[src/rtl/vthernet_pkg.sv]
// Shared Vthernet MAC definitions: TX state encoding, framing bytes, CRC-32 constants
// and a byte-wide reflected CRC-32 step used by the TX and RX datapaths.
package vthernet_pkg;

  localparam int unsigned LEN_W = 11;

  localparam int unsigned DEF_MIN_FRAME = 60;
  localparam int unsigned DEF_MAX_LEN   = 1514;

  localparam logic [7:0]  PREAMBLE_BYTE = 8'h55;
  localparam logic [7:0]  SFD_BYTE      = 8'hD5;
  localparam logic [31:0] CRC_POLY_REFL = 32'hEDB88320;
  localparam logic [31:0] CRC_INIT      = 32'hFFFFFFFF;
  localparam logic [31:0] CRC_RESIDUE   = 32'hDEBB20E3;

  typedef enum logic [2:0] {
    StIdle,
    StPreamble,
    StSfd,
    StData,
    StPad,
    StFcs,
    StIfg
  } tx_state_e;

  // One byte of IEEE 802.3 CRC, bits consumed LSB first.
  function automatic logic [31:0] crc32_step8(input logic [31:0] crc, input logic [7:0] data);
    logic [31:0] c;
    c = crc;
    for (int i = 0; i < 8; i++) begin
      c = (c >> 1) ^ (CRC_POLY_REFL & {32{c[0] ^ data[i]}});
    end
    return c;
  endfunction

endpackage

[src/rtl/tx_vthernet_mac_if.sv]
// TX MAC bus bundle: control/status, TX buffer read port and GMII TX pins.
// master = buffer/control side, slave = the MAC.
interface tx_vthernet_mac_if;
  import vthernet_pkg::*;

  logic             tx_start;
  logic [LEN_W-1:0] tx_len;
  logic             tx_busy;
  logic             tx_done;
  logic             tx_rd_en;
  logic [LEN_W-1:0] tx_addr;
  logic [7:0]       tx_mem_out;
  logic             TX_EN;
  logic [7:0]       TXD;
  logic             TX_ER;

  modport master (
    output tx_start, tx_len, tx_mem_out,
    input  tx_busy, tx_done, tx_rd_en, tx_addr, TX_EN, TXD, TX_ER
  );

  modport slave (
    input  tx_start, tx_len, tx_mem_out,
    output tx_busy, tx_done, tx_rd_en, tx_addr, TX_EN, TXD, TX_ER
  );
endinterface

[src/rtl/crc32_d8.sv]
// Byte-wide CRC-32 register: init has priority over enable; register holds otherwise.
module crc32_d8
  import vthernet_pkg::*;
(
  input  logic        clk_i,
  input  logic        rst_ni,
  input  logic        init_i,
  input  logic        en_i,
  input  logic [7:0]  data_i,
  output logic [31:0] crc_o
);

  logic [31:0] crc_q, crc_d;

  // Next-CRC selection.
  always_comb begin
    crc_d = crc_q;
    if (init_i) begin
      crc_d = CRC_INIT;
    end else if (en_i) begin
      crc_d = crc32_step8(crc_q, data_i);
    end
  end

  // CRC state register, synchronous reset.
  always_ff @(posedge clk_i) begin
    if (!rst_ni) begin
      crc_q <= CRC_INIT;
    end else begin
      crc_q <= crc_d;
    end
  end

  assign crc_o = crc_q;

endmodule

[src/rtl/tx_vthernet_mac.sv]
// GMII transmit MAC. state_q/cnt_q describe the byte currently on TXD; every pin is
// loaded from next-state values so TXD/TX_EN change exactly on the state edge.
module tx_vthernet_mac
  import vthernet_pkg::*;
#(
  parameter int unsigned IFG_CYCLES   = 12,
  parameter int unsigned PREAMBLE_LEN = 7,
  parameter int unsigned MIN_FRAME    = DEF_MIN_FRAME,
  parameter int unsigned MAX_LEN      = DEF_MAX_LEN
) (
  input logic               wb_clk_i,
  input logic               rst_n,
  tx_vthernet_mac_if.slave  mac_if
);

  localparam logic [LEN_W-1:0] PreLast   = LEN_W'(PREAMBLE_LEN - 1);
  localparam logic [LEN_W-1:0] MinFrameL = LEN_W'(MIN_FRAME);
  localparam logic [LEN_W-1:0] MaxLenL   = LEN_W'(MAX_LEN);
  // Last IFG state cycle; the final idle cycle is spent in StIdle with tx_done high.
  localparam logic [LEN_W-1:0] IfgLast   = LEN_W'(IFG_CYCLES - 2);

  tx_state_e        state_q, state_d;
  logic [LEN_W-1:0] cnt_q, cnt_d;
  logic [LEN_W-1:0] len_q, len_d;
  logic [7:0]       txd_q, txd_d;
  logic             txen_q, txen_d;
  logic             done_q, done_d;
  logic             rd_en_q, rd_en_d;
  logic [LEN_W-1:0] addr_q, addr_d;

  logic             crc_init, crc_en;
  logic [7:0]       crc_byte;
  logic [31:0]      crc_q;
  logic             len_ok;
  logic [1:0]       fcs_idx;

  crc32_d8 u_crc (
    .clk_i  (wb_clk_i),
    .rst_ni (rst_n),
    .init_i (crc_init),
    .en_i   (crc_en),
    .data_i (crc_byte),
    .crc_o  (crc_q)
  );

  // Next-state, next-pin values and CRC feed.
  always_comb begin
    state_d  = state_q;
    cnt_d    = cnt_q;
    len_d    = len_q;
    txd_d    = txd_q;
    txen_d   = txen_q;
    done_d   = 1'b0;
    rd_en_d  = rd_en_q;
    addr_d   = addr_q;
    crc_init = 1'b0;
    crc_en   = 1'b0;
    crc_byte = 8'h00;
    fcs_idx  = 2'd0;
    len_ok   = (mac_if.tx_len != '0) && (mac_if.tx_len <= MaxLenL);

    unique case (state_q)
      StIdle: begin
        txen_d = 1'b0;
        txd_d  = 8'h00;
        if (mac_if.tx_start && len_ok) begin
          state_d  = StPreamble;
          cnt_d    = '0;
          len_d    = mac_if.tx_len;
          crc_init = 1'b1;
          txen_d   = 1'b1;
          txd_d    = PREAMBLE_BYTE;
        end
      end
      StPreamble: begin
        txd_d = PREAMBLE_BYTE;
        if (cnt_q == PreLast) begin
          state_d = StSfd;
          txd_d   = SFD_BYTE;
        end else begin
          cnt_d = cnt_q + 1'b1;
        end
      end
      StSfd: begin
        state_d  = StData;
        cnt_d    = '0;
        txd_d    = mac_if.tx_mem_out;
        crc_en   = 1'b1;
        crc_byte = mac_if.tx_mem_out;
      end
      StData, StPad: begin
        if (cnt_q + 1'b1 < len_q) begin
          state_d  = StData;
          cnt_d    = cnt_q + 1'b1;
          txd_d    = mac_if.tx_mem_out;
          crc_en   = 1'b1;
          crc_byte = mac_if.tx_mem_out;
        end else if (cnt_q + 1'b1 < MinFrameL) begin
          state_d  = StPad;
          cnt_d    = cnt_q + 1'b1;
          txd_d    = 8'h00;
          crc_en   = 1'b1;
          crc_byte = 8'h00;
        end else begin
          // crc_q already includes the byte currently on TXD.
          state_d = StFcs;
          cnt_d   = '0;
          txd_d   = ~crc_q[7:0];
        end
      end
      StFcs: begin
        if (cnt_q[1:0] == 2'd3) begin
          state_d = StIfg;
          cnt_d   = '0;
          txen_d  = 1'b0;
          txd_d   = 8'h00;
        end else begin
          fcs_idx = cnt_q[1:0] + 2'd1;
          cnt_d   = cnt_q + 1'b1;
          txd_d   = ~crc_q[{fcs_idx, 3'b000} +: 8];
        end
      end
      StIfg: begin
        txen_d = 1'b0;
        txd_d  = 8'h00;
        if (cnt_q == IfgLast) begin
          state_d = StIdle;
          cnt_d   = '0;
          done_d  = 1'b1;
        end else begin
          cnt_d = cnt_q + 1'b1;
        end
      end
      default: begin
        state_d = StIdle;
        txen_d  = 1'b0;
        txd_d   = 8'h00;
      end
    endcase

    // Buffer prefetch: reads start two cycles ahead of the first data byte on TXD.
    if (rd_en_q) begin
      if (addr_q + 1'b1 < len_q) begin
        addr_d = addr_q + 1'b1;
      end else begin
        rd_en_d = 1'b0;
      end
    end else if (state_d == StPreamble && cnt_d == PreLast) begin
      rd_en_d = 1'b1;
      addr_d  = '0;
    end
  end

  // State and output registers, synchronous active-low reset.
  always_ff @(posedge wb_clk_i) begin
    if (!rst_n) begin
      state_q <= StIdle;
      cnt_q   <= '0;
      len_q   <= '0;
      txd_q   <= 8'h00;
      txen_q  <= 1'b0;
      done_q  <= 1'b0;
      rd_en_q <= 1'b0;
      addr_q  <= '0;
    end else begin
      state_q <= state_d;
      cnt_q   <= cnt_d;
      len_q   <= len_d;
      txd_q   <= txd_d;
      txen_q  <= txen_d;
      done_q  <= done_d;
      rd_en_q <= rd_en_d;
      addr_q  <= addr_d;
    end
  end

  assign mac_if.tx_busy  = (state_q != StIdle);
  assign mac_if.tx_done  = done_q;
  assign mac_if.tx_rd_en = rd_en_q;
  assign mac_if.tx_addr  = addr_q;
  assign mac_if.TX_EN    = txen_q;
  assign mac_if.TXD      = txd_q;
  assign mac_if.TX_ER    = 1'b0;

endmodule

[src/flat_wrapper.sv]
// flat-port wrapper written by rule: the top's interface ports become plain ports
module tx_vthernet_mac_flat import vthernet_pkg::*;
#(
  parameter int unsigned IFG_CYCLES   = 12,
  parameter int unsigned PREAMBLE_LEN = 7,
  parameter int unsigned MIN_FRAME    = DEF_MIN_FRAME,
  parameter int unsigned MAX_LEN      = DEF_MAX_LEN
)
  (wb_clk_i, rst_n, mac_if_tx_start, mac_if_tx_len, mac_if_tx_mem_out, mac_if_tx_busy, mac_if_tx_done, mac_if_tx_rd_en, mac_if_tx_addr, mac_if_TX_EN, mac_if_TXD, mac_if_TX_ER);
  tx_vthernet_mac_if mac_if_i ();
  input logic wb_clk_i;
  input logic rst_n;
  input wire logic [$bits(mac_if_i.tx_start)-1:0] mac_if_tx_start;
  input wire logic [$bits(mac_if_i.tx_len)-1:0] mac_if_tx_len;
  input wire logic [$bits(mac_if_i.tx_mem_out)-1:0] mac_if_tx_mem_out;
  output wire logic [$bits(mac_if_i.tx_busy)-1:0] mac_if_tx_busy;
  output wire logic [$bits(mac_if_i.tx_done)-1:0] mac_if_tx_done;
  output wire logic [$bits(mac_if_i.tx_rd_en)-1:0] mac_if_tx_rd_en;
  output wire logic [$bits(mac_if_i.tx_addr)-1:0] mac_if_tx_addr;
  output wire logic [$bits(mac_if_i.TX_EN)-1:0] mac_if_TX_EN;
  output wire logic [$bits(mac_if_i.TXD)-1:0] mac_if_TXD;
  output wire logic [$bits(mac_if_i.TX_ER)-1:0] mac_if_TX_ER;
  assign mac_if_i.tx_start = mac_if_tx_start;
  assign mac_if_i.tx_len = mac_if_tx_len;
  assign mac_if_i.tx_mem_out = mac_if_tx_mem_out;
  assign mac_if_tx_busy = mac_if_i.tx_busy;
  assign mac_if_tx_done = mac_if_i.tx_done;
  assign mac_if_tx_rd_en = mac_if_i.tx_rd_en;
  assign mac_if_tx_addr = mac_if_i.tx_addr;
  assign mac_if_TX_EN = mac_if_i.TX_EN;
  assign mac_if_TXD = mac_if_i.TXD;
  assign mac_if_TX_ER = mac_if_i.TX_ER;
  tx_vthernet_mac #(.IFG_CYCLES(IFG_CYCLES), .PREAMBLE_LEN(PREAMBLE_LEN), .MIN_FRAME(MIN_FRAME), .MAX_LEN(MAX_LEN)) u_core (.wb_clk_i(wb_clk_i), .rst_n(rst_n), .mac_if(mac_if_i));
endmodule
[config.mk]
export PLATFORM = asap7
export DESIGN_NAME = tx_vthernet_mac_flat
export DESIGN_NICKNAME = d
export VERILOG_FILES = /design/src/rtl/vthernet_pkg.sv /design/src/rtl/tx_vthernet_mac_if.sv /design/src/rtl/crc32_d8.sv /design/src/rtl/tx_vthernet_mac.sv /design/src/flat_wrapper.sv
export SDC_FILE = /design/constraint.sdc
export NUM_CORES = 1
export LEC_CHECK = 0
export BUFFER_PORTS_ARGS = -buffer_cell BUFx2_ASAP7_75t_R
export CORE_AREA = 1 1 13 13.2
export CORNER = BC
export CTS_BUF_LIST = BUFx8_ASAP7_75t_R
export CTS_CLUSTER_SIZE = 28
export DETAILED_ROUTE_END_ITERATION = 16
export DIE_AREA = 0 0 14 14.2
export GPL_TIMING_DRIVEN = 0
export PLACE_DENSITY = 0.8
export SYNTH_ARGS = -nofsm -noshare
export SYNTH_HDL_FRONTEND = slang
export SYNTH_SLANG_ARGS = --single-unit
export TNS_END_PERCENT = 30
[constraint.sdc]
# times in ps, capacitances in fF
create_clock -name wb_clk_i -period 699 [get_ports wb_clk_i]
set_input_delay 34.95 -clock wb_clk_i [delete_from_list [all_inputs] [get_ports wb_clk_i]]
set_output_delay 34.95 -clock wb_clk_i [all_outputs]
set_load 1 [all_outputs]
# After elaboration in Yosys (flattened, before gate mapping)
# Index checks and enable logic that the tools add are counted.
# word_totals
regBits,79
inputBits,22
output_inout_bits,24
word_cells,100
# op_classes
n_addsub,3
n_lt_le_gt_ge,4
n_eq_ne,13
shift,1
n_mux,36
bitwise_logic,20
n_reduce_logical,14
# op_table
op,n
XOR 31 x 32 -> 32 bit,8
2-to-1 mux 11 bit,9
one-hot mux 11 bit (6 select lines),1
2-to-1 mux 8 bit,5
one-hot mux 8 bit (5 select lines),1
variable part select 32 x 6 -> 8 bit,1
adder 11 x 1 -> 11 bit (second input constant),2
== test 11 x 3 -> 1 bit (second input constant),2
< comparator 11 bit,2
one-hot mux 3 bit (6 select lines),1
inverter 8 bit,2
one-hot mux 8 bit (2 select lines),1
2-to-1 mux 3 bit,5
== test 11 x 4 -> 1 bit (second input constant),1
<= comparator 11 bit (second input constant),1
< comparator 11 x 6 -> 1 bit (second input constant),1
nonzero test 11 bit,1
2-to-1 mux 1 bit,10
== test 3 bit (second input constant),3
AND reduction 2 bit,4
XOR 1 bit,8
2-to-1 mux 7 bit,1
== test 3 x 1 -> 1 bit (second input constant),2
== test 3 x 2 -> 1 bit (second input constant),2
13 further kinds,17

# Logic depth before layout (Yosys ltp)
# Gate-level depths: netlist (run 1).
# logic_depth
word_depth,20
depth_mapped,17
mapped_depth_nobuf,13

# Modules after synthesis
# From an unflattened synthesis (run 1), not the netlist that was laid out.
# unflattened
hier_cells,779
area_unflattened_um2,92.904
# modules_own_cells
module,n_inst,cells_each,area_each_um2,seq_area_each_um2
tx_vthernet_mac,1,538,61.717,13.705
crc32_d8,1,241,31.187,9.331

# Least setup slack after synthesis (run 1)
# OpenSTA, ideal clock, no wires.
# synth_timing
path_type,reg-to-reg
from,register u_core.cnt_q[3]
to,register u_core.addr_q[10] (netlist: u_core.mac_if.tx_addr[10])
setup_ps,11.6
arrival_time_ps,396.7
t_required_ps,687.4
slack_ps,290.7
path_stages_with_launch,17
path_buffers,3
synth_period_minus_slack_ps,408.3
path_cell_list,DFFHQNx1 > BUFx6f > OR4x2 > OR4x2 > XOR2x2 > OR2x2 > AND4x2 > AND2x4 > OA211x2 > BUFx6f > AO21x1 > AND5x1 > AND5x1 > AND5x1 > OR3x2 > BUFx6f > OAI22x1
# synth_via
elab_chain_len,9
word_cells_on_any_way,22
cone_classes,add/sub (1); order compare (2); eq/ne (4); mux (12); reduce/logical (3)
# synth_lines
item,line_no,rtl
start: declaration,tx_vthernet_mac.sv:23,"logic [LEN_W-1:0] cnt_q, cnt_d;"
start signal: assignment,tx_vthernet_mac.sv:167,cnt_q <= cnt_d;
adder 11 x 1 -> 11 bit,n/a,
< comparator 11 x 6 -> 1 bit,tx_vthernet_mac.sv:98,end else if (cnt_q + 1'b1 < MinFrameL) begin
2-to-1 mux 11 bit / 2-to-1 mux 1 bit (equally long branches),tx_vthernet_mac.sv:98,
2-to-1 mux 11 bit / 2-to-1 mux 3 bit (equally long branches),tx_vthernet_mac.sv:92,if (cnt_q + 1'b1 < len_q) begin
one-hot mux 11 bit (6 select lines) / one-hot mux 3 bit (6 select lines) (equally long branches),tx_vthernet_mac.sv:62,unique case (state_q)
== test 11 x 3 -> 1 bit / == test 3 x 1 -> 1 bit (equally long branches),tx_vthernet_mac.sv:148,end else if (state_d == StPreamble && cnt_d == PreLast) begin
logical AND 1 bit (*),tx_vthernet_mac.sv:148,
nonzero test 2 bit (no source line) (*),n/a,
AND reduction 2 bit (no source line) (*),n/a,
end signal: assignment,tx_vthernet_mac.sv:173,addr_q <= addr_d;
end: declaration,tx_vthernet_mac.sv:29,"logic [LEN_W-1:0] addr_q, addr_d;"
# Mark *: on every way between the ends. The rest lies on a longest branch, timed or not.
# A chain may end at the register's enable or synchronous reset.

# Worst setup path after layout (run 1)
# layout_timing
from,register u_core.cnt_q[2]
to,register u_core.u_crc.crc_q[19] (netlist: u_core.u_crc.crc_o[19])
# layout_via
elab_chain_len,14
word_cells_on_any_way,23
cone_classes,add/sub (1); order compare (2); mux (5); bitwise (15)
# layout_lines
item,line_no,rtl
adder 11 x 1 -> 11 bit (*),"tx_vthernet_mac.sv:92, tx_vthernet_mac.sv:98",
< comparator 11 bit,tx_vthernet_mac.sv:92,
2-to-1 mux 8 bit,tx_vthernet_mac.sv:92,
one-hot mux 8 bit (2 select lines),tx_vthernet_mac.sv:62,
XOR 1 bit,vthernet_pkg.sv:31,c = (c >> 1) ^ (CRC_POLY_REFL & {32{c[0] ^ data[i]}});
XOR 31 x 32 -> 32 bit (6 in series),vthernet_pkg.sv:31,
XOR 1 bit,vthernet_pkg.sv:31,
XOR 31 x 32 -> 32 bit (2 in series),vthernet_pkg.sv:31,
end signal: assignment,crc32_d8.sv:30,crc_q <= crc_d;
end: declaration,crc32_d8.sv:13,"logic [31:0] crc_q, crc_d;"
# Marked as above.

==> results of run 1 <==
## registers in the layout, indices dropped and copies added, names as in the netlist
name                    flops
u_core.mac_if.tx_rd_en      1
u_core.cnt_q               11
u_core.mac_if.tx_addr      11
u_core.mac_if.TXD           8
u_core.mac_if.TX_EN         1
u_core.len_q               11
u_core.state_q              3
u_core.u_crc.crc_o         32
u_core.mac_if.tx_done       1
## Yosys cell counts, types with 14 or more instances
master | n | area share
OR2x2 | 24 | 0.025
AND3x1 | 38 | 0.039
OAI21x1 | 20 | 0.028
XNOR2x2 | 70 | 0.13
AOI21x1 | 14 | 0.019
OR3x1 | 16 | 0.017
OA211x2 | 37 | 0.051
AND2x2 | 37 | 0.038
BUFx2 | 24 | 0.021
AO21x1 | 68 | 0.071
OA21x2 | 27 | 0.033
DFFHQNx1 | 79 | 0.27
INVx1 | 61 | 0.032
NAND2x1 | 35 | 0.036
NOR2x1 | 14 | 0.015
XOR2x2 | 21 | 0.040
## layer usage
| metal | up-vias | wire length [µm] |
|---|---|---|
| M5 | 0 | 41 |
| M7 | - | 0 |
| M4 | 42 | 162 |
| M1 | 2397 | - |
| M2 | 3320 | 611 |
| M3 | 360 | 913 |
| M6 | 0 | 0 |
## worst max-delay path by stage
stage	startpoint	to	cells past startpoint
floorplan	u_core.cnt_q[3]	u_core.mac_if.tx_addr[10]	16
global placement	u_core.cnt_q[2]	u_core.mac_if.tx_addr[5]	15
detailed placement	u_core.cnt_q[2]	u_core.mac_if.tx_addr[5]	15
CTS	u_core.cnt_q[2]	u_core.u_crc.crc_o[19]	14
global route	u_core.cnt_q[2]	u_core.u_crc.crc_o[19]	14
finish	u_core.cnt_q[2]	u_core.u_crc.crc_o[19]	14
## cell type report
type                            instances  area share
Multi-Input combinational cell        489       0.600
Sequential cell                        79       0.250
Timing Repair Buffer                   44      0.0347
Buffer                                 35      0.0325
Inverter                               62      0.0295
Tap cell                               88      0.0278
Clock buffer                            9      0.0171
Clock inverter                          7     0.00837
Tie cell                                1    0.000474
## stage by stage
step / instance area (µm²) / std cells
floorplan: 84.2 / 666
global placement: 90.0 / 798
detailed placement: 90.0 / 798
CTS: 92.3 / 814
global route: 92.3 / 814
finish: 92.3 / 814
## power by group through the flow
stage | Combinational (W) | Clock [W] | Sequential [W]
after floorplan | 0.0000500 | 0 | 0.000184
after global placement | 0.0000600 | 0 | 0.000185
after detailed placement | 0.0000605 | 0 | 0.000185
after CTS | 0.0000607 | 0.000135 | 0.000179
after global routing | 0.0000632 | 0.000139 | 0.000179
final | 0.0000611 | 0.000133 | 0.000179
## cells by family after synthesis
family          Yosys count
compound gates          202
xor+xnor                 93
fa+ha+maj                 2
buf+inv                  97
flops                    79
other cells               1
simple gates            192
==> impl_metrics.json, run 1 <==
{
  "synth-simple-area-share": 0.210,
  "hold_slack_ps": 13.9,
  "synth_fa_ha_area_frac": 0.00312,
  "synth_area_per_cell_um2": 0.126,
  "slowest_stage": "DFFHQNx1",
  "ys_types": 47,
  "clk_pin_slew_worst_paths_ps": 15,
  "synth-xor-area-share": 0.178,
  "min-delay-start": "mac_if_tx_len[5]",
  "gp_congestion": 0.576,
  "p_sw_w": 0.000104,
  "num_io_pins": 46,
  "vias_per_cell": 7.52,
  "drive_gt1_frac": 0.461,
  "clockBufferDepth": 2,
  "power_frac_seq": 0.479,
  "worstHoldPathType": "input port to register",
  "reg2reg_depth": 14,
  "p_per_area_nw_per_um2": 4050,
  "relSlewSlack": 0.798,
  "synth_fp_nets": 688,
  "switching_share": 0.279,
  "final-setup-viol-count": 0,
  "holdBufCountCts": 0,
  "grt_first_pass_wirelength_mm": 2.74,
  "cts_resized": 0,
  "synth_comb_area_leader": "compound AO/OA/AOI/OAI gates",
  "n_fill_cell": 746,
  "syn_inst": 666,
  "overflow": 0,
  "area_delta_synth_final_pct": 9.65,
  "power_frac_comb": 0.164,
  "hold_path_end": "u_core.len_q[5]",
  "clock_skew_ps": 3.37,
  "ctsRootBufferMaster": "BUFx8",
  "start_util": 0.594,
  "insertion_delay_ps": 43,
  "worst-setup-path-type": "register to register",
  "crit_top_cell": "XNOR2x2",
  "grt_max_degree": 15,
  "min_period_over_period": 0.613,
  "worstPathMaxFanout": 10,
  "path_delay_family": "simple AND/OR/NAND/NOR gates",
  "fmax_mhz": 2330,
  "max_cap_viol_count": 0,
  "final_util": 0.651,
  "fp.dieH_um": 14.2,
  "core_area_um2": 142,
  "ys_seq_area_frac": 0.274,
  "tns_ps": 0,
  "remaining_drc_errors": 0,
  "port_buffers": 44,
  "cp.required_ps": 732,
  "r2r-start": "u_core.cnt_q[2]",
  "reg2reg_slack_ps": 271,
  "grt_util_m3": 0.240,
  "final_nets": 743,
  "vias": 6119,
  "synth_compound_area_frac": 0.267,
  "wl_mm": 1.73,
  "n_antenna_cell": 0,
  "layout.cells.most_common": "DFFHQNx1",
  "worstReg2RegEnd": "u_core.u_crc.crc_o[19]",
  "synth_warnings": 1,
  "grt_usage": 0.109,
  "p_leak_nw": 66.9,
  "grtUsagem4": 0.0184,
  "path_cells": "OR4x2 -> OR4x2 -> XOR2x2 -> OR2x2 -> AND4x2 -> NAND2x1 -> AO21x1 -> BUFx3 -> AND2x2 -> XNOR2x2 -> XOR2x2 -> XNOR2x2 -> XNOR2x2 -> AOI21x1",
  "p_int_w": 0.000269,
  "period_needed_ps": 428,
  "clkSinkCount": 79,
  "grt_util_m2": 0.237,
  "seqCellArea_um2": 23.0,
  "initialDrtViolationCount": 170,
  "worst_slack_ps": 271,
  "post_drt_wl_per_cell_um": 2.12,
  "post-cts-setup-buffers": 0,
  "arrival_ps": 461,
  "p_total_w": 0.000373,
  "final_cell_mix": "DFFHQNx1 (79), XNOR2x2 (70), BUFx2 (68), AO21x1 (68), INVx1 (61)",
  "hpwl_mm": 1.32,
  "p_clk_frac": 0.357,
  "htree_levels": 3,
  "dieWidth_um": 14,
  "cts_buffers": 9,
  "row_count": 44,
  "place_ws_ps": 269,
  "busiest_layer": "M3",
  "syn_area_um2": 84.2,
  "dr.pass1.iters": 3,
  "synth_ff_type": "DFFHQNx1",
  "drv_slew": 0,
  "grt_setup_unrepaired": "no",
  "ys_seq_elements": 79,
  "end_kind": "register",
  "grt_pass1_vias": 5637,
  "hold_depth": 2,
  "hold_viol": 0,
  "cp_num_buf_inv": 1,
  "die_area_um2": 199,
  "outcome": "complete, no violations",
  "cts_tree": "done",
  "async_flop_share": 0,
  "tightest_slew_ps": 64.6,
  "antenna_left": 0,
  "peakVddDrop_mv": 1.29,
  "multi_input_area_um2": 55.4,
  "slowest_delay_ps": 52,
  "startpoint_type": "register"
}
(Power assumes the default switching activity.)
==> run 2: changes to the inputs <==
Settings changed: ABC_AREA from default to 1, CORE_AREA 1 1 13 13.2 to 1 1 14 14.2, DIE_AREA 0 0 14 14.2 to 0 0 15 15.2, PLACE_DENSITY 0.8 to 0.79.
Clock period 699 ps to 354 ps, I/O delays scaled along.
==> run 2 against run 1 <==
Cell count up 27%. Sequential cell count unchanged. Sequential power up 97%. Hold slack worse by 11 ps. Clock power up 110%. Clock skew down 0.40 ps. Combinational power up 110%. Cell area up 20%. The run now ends with setup timing unresolved. Sequential share of layout area down 4.1 points. Largest cell class unchanged. Largest power group unchanged. First-iteration DRC count down 35%. Maximum frequency up 9.7%.
==> impl_metrics.json, run 2 <==
{
  "power_frac_seq": 0.462,
  "num_io_pins": 46,
  "layout.cells.most_common": "INVx1",
  "ys_seq_area_frac": 0.245,
  "synth_ff_type": "DFFHQNx1",
  "peakVddDrop_mv": 2.45,
  "netlist_top_cells_area": "DFFHQNx1 (24%), XOR2x2 (10%), NAND2x1 (8.4%), NOR2x1 (7.3%), INVx1 (6.3%)",
  "cts_tree": "done",
  "port_buffers": 44,
  "p_clk_frac": 0.366,
  "antenna_left": 0,
  "p_sw_w": 0.000213,
  "syn_inst": 807,
  "wl_mm": 1.91,
  "row_count": 48,
  "p_per_area_nw_per_um2": 6900,
  "syn_area_um2": 94.1,
  "clockBufferDepth": 2,
  "p_total_w": 0.000763,
  "arrival_ps": 423,
  "grt_setup_unrepaired": "yes",
  "route.m4.wl_um": 192,
  "worst_slack_ps": -36.7,
  "p_leak_nw": 80.9,
  "min_period_over_period": 1.10,
  "wl_m2_um": 769,
  "clkSinkCount": 79,
  "vias": 6965,
  "htree_levels": 3,
  "ctsRootBufferMaster": "BUFx8",
  "drive_gt1_frac": 0.370,
  "startpoint_type": "register",
  "final_nets": 953,
  "cts_buffers": 9,
  "synth.cells.most_frequent": "INVx1 (136), NAND2x1 (90), DFFHQNx1 (79), NOR2x1 (79), AO21x1 (61)",
  "worstPathMaxFanout": 6,
  "ys_seq_elements": 79,
  "fp.dieH_um": 15.2,
  "worstHoldPathType": "input port to register",
  "fmax_mhz": 2560,
  "hold_viol": 0,
  "relSlewSlack": 0.742,
  "grt_pass1_vias": 6393,
  "area_delta_synth_final_pct": 17.5,
  "hpwl_mm": 1.45,
  "dr.pass1.iters": 4,
  "ys_types": 37,
  "overflow": 0,
  "core_area_um2": 168,
  "post_drt_wl_per_cell_um": 1.85,
  "switching_share": 0.279,
  "final_cell_mix": "INVx1 (132), NAND2x1 (80), DFFHQNx1 (76)",
  "remaining_drc_errors": 0,
  "synth_area_per_cell_um2": 0.117,
  "power_frac_comb": 0.172,
  "tns_ps": -1045,
  "initialDrtViolationCount": 111,
  "largest_reg_flops": 32,
  "grt_first_pass_wirelength_mm": 3.03,
  "outcome": "finished, violations left",
  "final_util": 0.658,
  "clock_skew_ps": 2.97,
  "die_area_um2": 228,
  "yosysMostFrequentCell": "INVx1",
  "seqCellArea_um2": 23.1,
  "final-setup-viol-count": 37,
  "async_flop_share": 0,
  "route.m3.wl_um": 886,
  "final_cells": 1032,
  "tightest_slew_ps": 82.7,
  "synth_warnings": 1,
  "insertion_delay_ps": 43,
  "cp.required_ps": 387,
  "vias_per_cell": 6.75,
  "max_cap_viol_count": 0,
  "p_int_w": 0.000550,
  "grt_usage": 0.104,
  "multi_input_area_um2": 63.8,
  "end_kind": "register",
  "period_needed_ps": 391,
  "start_util": 0.560,
  "n_fill_cell": 879,
  "place_inst": 947,
  "worst-setup-path-type": "register to register",
  "grt_max_degree": 14,
  "clk_pin_slew_worst_paths_ps": 13,
  "dieWidth_um": 15,
  "gp_congestion": 0.587,
  "synth_fp_nets": 829,
  "violations": "setup timing",
  "synth_area_leader_cell": "DFFHQNx1",
  "synthDominantCellAreaShare": 0.245,
  "drv_slew": 0,
  "n_antenna_cell": 0
}
run 2: changes by cell type in the layout (fill, tap and decap cells not counted), sizes merged, moves of 20 or more:
cell,before,now
INV,68,144
OR3,21,1
XNOR2,72,7
AND3,38,14
OA211,37,8
NOR2,14,85
XOR2,21,66
NAND3,0,20
OR2,26,2
BUF,88,151
NAND2,36,94
OAI21,20,49
AOI21,14,45
run 2: path summary, 6_finish.rpt:
kind | slack, ps | cells past startpoint | start | endpoint
max | -37 | 22 | u_core.cnt_q[0] | u_core.u_crc.crc_o[23]
min | 3 | 4 | mac_if_tx_mem_out[3] | u_core.mac_if.TXD[3]
max reg2reg | -37 | 22 | u_core.cnt_q[0] | u_core.u_crc.crc_o[23]
min reg2reg | 47 | 2 | u_core.u_crc.crc_o[24] | u_core.u_crc.crc_o[24]
run 2: metal layers:
layer  GRT usage  up-vias  part of all wire
M6             0        0           0.00052
M7             0        -                 0
M2         0.260     3719              0.40
M5        0.0322        2             0.032
M4        0.0206       50              0.10
M3         0.197      375              0.46
M1             -     2819                 -
run 2: final cells by class:
class,instances,area share
multi-input cells,561,0.577
repair buffers,113,0.0865
clock inverters,5,0.00343
tie cells,1,0.000396
clock buffers,11,0.0174
plain buffers,27,0.0249
well taps,96,0.0253
flip-flops and latches,79,0.209
inverters,139,0.0562
run 2: critical path, stage by stage, from the launching register on:
cell,delay [ps]
DFFHQNx1,39
BUFx6f,17
NOR2x2,13
BUFx6f,17
NAND3x2,19
NOR2x2,12
BUFx3,17
OAI21x1,10
NAND2x1,8
NOR2x1,13
NAND2x1,11
INVx1,9
AOI21x1,15
AOI21x1,27
BUFx3,20
OAI21x1,7
NAND2x1,13
XOR2x2,37
NAND2x2,12
NAND2x2,13
XOR2x1,20
NOR2x1,11
OAI21x1,10
run 2: per-stage QoR:
stage	hold slack, ps	setup slack [ps]	cell area (µm²)
6_report	2.51	-36.7	111
5_1_grt	1.48	-51.0	111
4_1_cts	0.982	-39.4	109
3_5_place_dp	36.2	-75.0	100
3_3_place_gp	36.2	-73.9	100
2_1_floorplan	20.2	-38.8	94.2
run 2: repair_timing:
action | in CTS | in global routing
pin swaps | 47 | 29
gates resized for setup | 33 | 21
setup buffers | 42 | 12
hold buffers | 14 | 0
endpoints found under the setup margin | 44 | 44
hold endpoints to repair | 14 | 0
cloned | 0 | 1
run 2: cells by family after synthesis:
logic type,count (synthesis),share of synthesized area
AOI/OAI and AO/OA,233,0.273
DFF,79,0.245
buffers and inverters,166,0.0903
and+or+nand+nor,254,0.264
xor gates and xnor gates,73,0.126
other,1,0.000465
adders and majority gates,1,0.00139
run 2: power by group through the flow:
stage / clock (W) / sequential [W] / combinational (W)
2_1_floorplan: 0 / 0.000363 / 0.0000994
3_3_place_gp: 0 / 0.000364 / 0.000121
3_5_place_dp: 0 / 0.000364 / 0.000121
4_1_cts: 0.000280 / 0.000353 / 0.000128
5_1_grt: 0.000291 / 0.000353 / 0.000137
6_report: 0.000279 / 0.000353 / 0.000131
==> run 3: changes to the inputs <==
Settings changed: RECOVER_POWER from default to 25, REMOVE_ABC_BUFFERS from default to 1.
==> run 3 against run 2 <==
The run still ends with setup timing unresolved. Via count is 3.7% higher. Die area did not move. First-iteration DRC count grew 1.8%. Non-clock buffer count grew 1. Sequential power barely moved. Highest routed layer is now M5. Utilization is 0.62 points higher. Power shrank 1.3%.
==> impl_metrics.json, run 3 (same netlist as run 2, synthesis figures left out) <==
{
  "hold_depth": 3,
  "switching_share": 0.285,
  "slowest_stage": "DFFHQNx2",
  "row_count": 48,
  "fp.dieH_um": 15.2,
  "layout.cells.most_common": "INVx1",
  "drive_gt1_frac": 0.380,
  "drv_slew": 0,
  "cts_tree": "done",
  "port_buffers": 44,
  "start_util": 0.560,
  "busiest_layer": "M2",
  "overflow": 0,
  "worstHoldPathType": "input port to register",
  "largest_reg_flops": 32,
  "reg2reg_slack_ps": -46,
  "place_ws_ps": -285,
  "cp.required_ps": 382,
  "dieWidth_um": 15,
  "num_io_pins": 46,
  "final_area_um2": 112,
  "p_int_w": 0.000538,
  "insertion_delay_ps": 44,
  "p_sw_w": 0.000215,
  "crit_top_cell": "NAND2x1",
  "p_per_area_nw_per_um2": 6750,
  "remaining_drc_errors": 0,
  "die_area_um2": 228,
  "ctsRootBufferMaster": "BUFx8",
  "wl_mm": 2.02,
  "worst_slack_ps": -45.8,
  "max_cap_viol_count": 0,
  "initialDrtViolationCount": 113,
  "htree_levels": 3,
  "vias": 7220,
  "cts_buffers": 9,
  "tightest_slew_ps": 171,
  "final-setup-viol-count": 40,
  "grt_pass1_vias": 6572,
  "dr.pass1.iters": 4,
  "grt_util_m2": 0.248,
  "grt_max_degree": 35,
  "n_antenna_cell": 0,
  "grtUsagem4": 0.0237,
  "end_kind": "register",
  "grt_setup_unrepaired": "yes",
  "clock_skew_ps": 4.35,
  "final_cell_mix": "INVx1 (133), NAND2x1 (78), NOR2x1 (75)",
  "power_frac_seq": 0.471,
  "vias_per_cell": 6.98,
  "antenna_left": 0,
  "outcome": "finished, violations left",
  "p_total_w": 0.000753,
  "worstPathMaxFanout": 6,
  "area_delta_synth_final_pct": 18.6,
  "power_frac_comb": 0.171,
  "period_needed_ps": 400,
  "cp_num_buf_inv": 6,
  "p_clk_frac": 0.358,
  "gp_congestion": 0.575,
  "worst-setup-path-type": "register to register",
  "clk_pin_slew_worst_paths_ps": 13,
  "reg2reg_depth": 23,
  "arrival_ps": 428,
  "hpwl_mm": 1.37,
  "grt_usage": 0.109,
  "path_cells": "NOR2x2 -> BUFx6f -> NAND3x2 -> NOR2x2 -> INVx3 -> NAND3x2 -> NAND2x1 -> NOR2x1 -> NAND2x1 -> INVx1 -> AOI21x1 -> NAND2x1 -> NAND2x1 -> NOR2x1 -> BUFx6f -> OAI22x1 -> NOR2x1 -> NAND3x1 -> OAI21x1 -> INVx3 -> BUFx12f -> NAND2x1 -> AOI21x1",
  "core_area_um2": 168,
  "clockBufferDepth": 2,
  "path_delay_family": "simple AND/OR/NAND/NOR gates",
  "hold_slack_ps": 4.02,
  "post_drt_wl_per_cell_um": 1.95,
  "grt_first_pass_wirelength_mm": 3.18,
  "peakVddDrop_mv": 2.62,
  "path_depth": 23,
  "grt_util_m3": 0.225,
  "min_period_over_period": 1.13,
  "startpoint_type": "register",
  "p_leak_nw": 83.0,
  "slowest_delay_ps": 51,
  "relSlewSlack": 0.466,
  "clkSinkCount": 79,
  "final_nets": 955,
  "fmax_mhz": 2500,
  "hold_viol": 0,
  "violations": "setup timing",
  "postPlaceCellArea_um2": 97.7
}
run 3: cell count changes in the layout (fill, tap and decap cells not counted), moves of 2 or more:
cell	delta
BUFx2	-10
BUFx3	+7
BUFx6f	+6
DFFHQNx1	-6
DFFHQNx2	+6
INVx2	-3
INVx3	+3
BUFx4f	-2
INVx6	+2
NAND2x1	-2
NAND2x2	+2
NAND3x1	-2
NAND3x2	+2
run 3: final cells by class:
type / instances / area, µm²
Clock buffer: 10 / 1.75
Clock inverter: 6 / 0.437
Fill cell: 828 / 56.4
Inverter: 139 / 6.28
Multi-Input combinational cell: 562 / 64.2
Sequential cell: 79 / 23.2
Tap cell: 96 / 2.80
Tie cell: 1 / 0.0437
Timing Repair Buffer: 141 / 12.8
run 3: worst paths after layout:
| check | from | end |
|---|---|---|
| worst max-delay path | u_core.cnt_q[0] | u_core.mac_if.tx_addr[8] |
| worst min-delay path | mac_if_tx_len[3] | u_core.len_q[3] |
| worst max register to register | u_core.cnt_q[0] | u_core.mac_if.tx_addr[8] |
| worst min register to register | u_core.u_crc.crc_o[3] | u_core.mac_if.TXD[3] |
run 3: timing repair:
item / in CTS / in global routing
gates cloned: 2 / 1
setup endpoints to repair: 63 / 44
hold endpoints to repair: 15 / 0
pin swaps: 46 / 31
hold buffers: 15 / 0
setup buffers: 68 / 13
resized for setup: 37 / 21
run 3: worst min-delay path, stage by stage:
cell and delay (ps):
BUFx2 10, BUFx2 13, OA21x2 16
run 3: metrics by stage:
step / cells / setup TNS [ps] / util
2_1_floorplan: 780 / -6686 / -
3_3_place_gp: 920 / -10369 / 0.582
3_5_place_dp: 920 / -10557 / 0.582
4_1_cts: 1021 / -1061 / 0.652
5_1_grt: 1034 / -1848 / 0.664
6_report: 1034 / -1358 / 0.664
run 3: power groups by stage:
stage | Clock (W) | Combinational (W) | Sequential (W)
4_1_cts | 0.000271 | 0.000125 | 0.000355
2_1_floorplan | 0 | 0.0000921 | 0.000365
5_1_grt | 0.000282 | 0.000134 | 0.000355
6_report | 0.000270 | 0.000129 | 0.000355
3_3_place_gp | 0 | 0.000114 | 0.000366
3_5_place_dp | 0 | 0.000114 | 0.000366
run 3: layer usage:
metal / wire length [µm] / part of all wire / up-vias
M2: 742 / 0.37 / 3859
M4: 197 / 0.098 / 66
M1: - / - / 2822
M7: 0 / 0 / -
M6: 0 / 0 / 0
M5: 58 / 0.029 / 0
M3: 1020 / 0.51 / 473
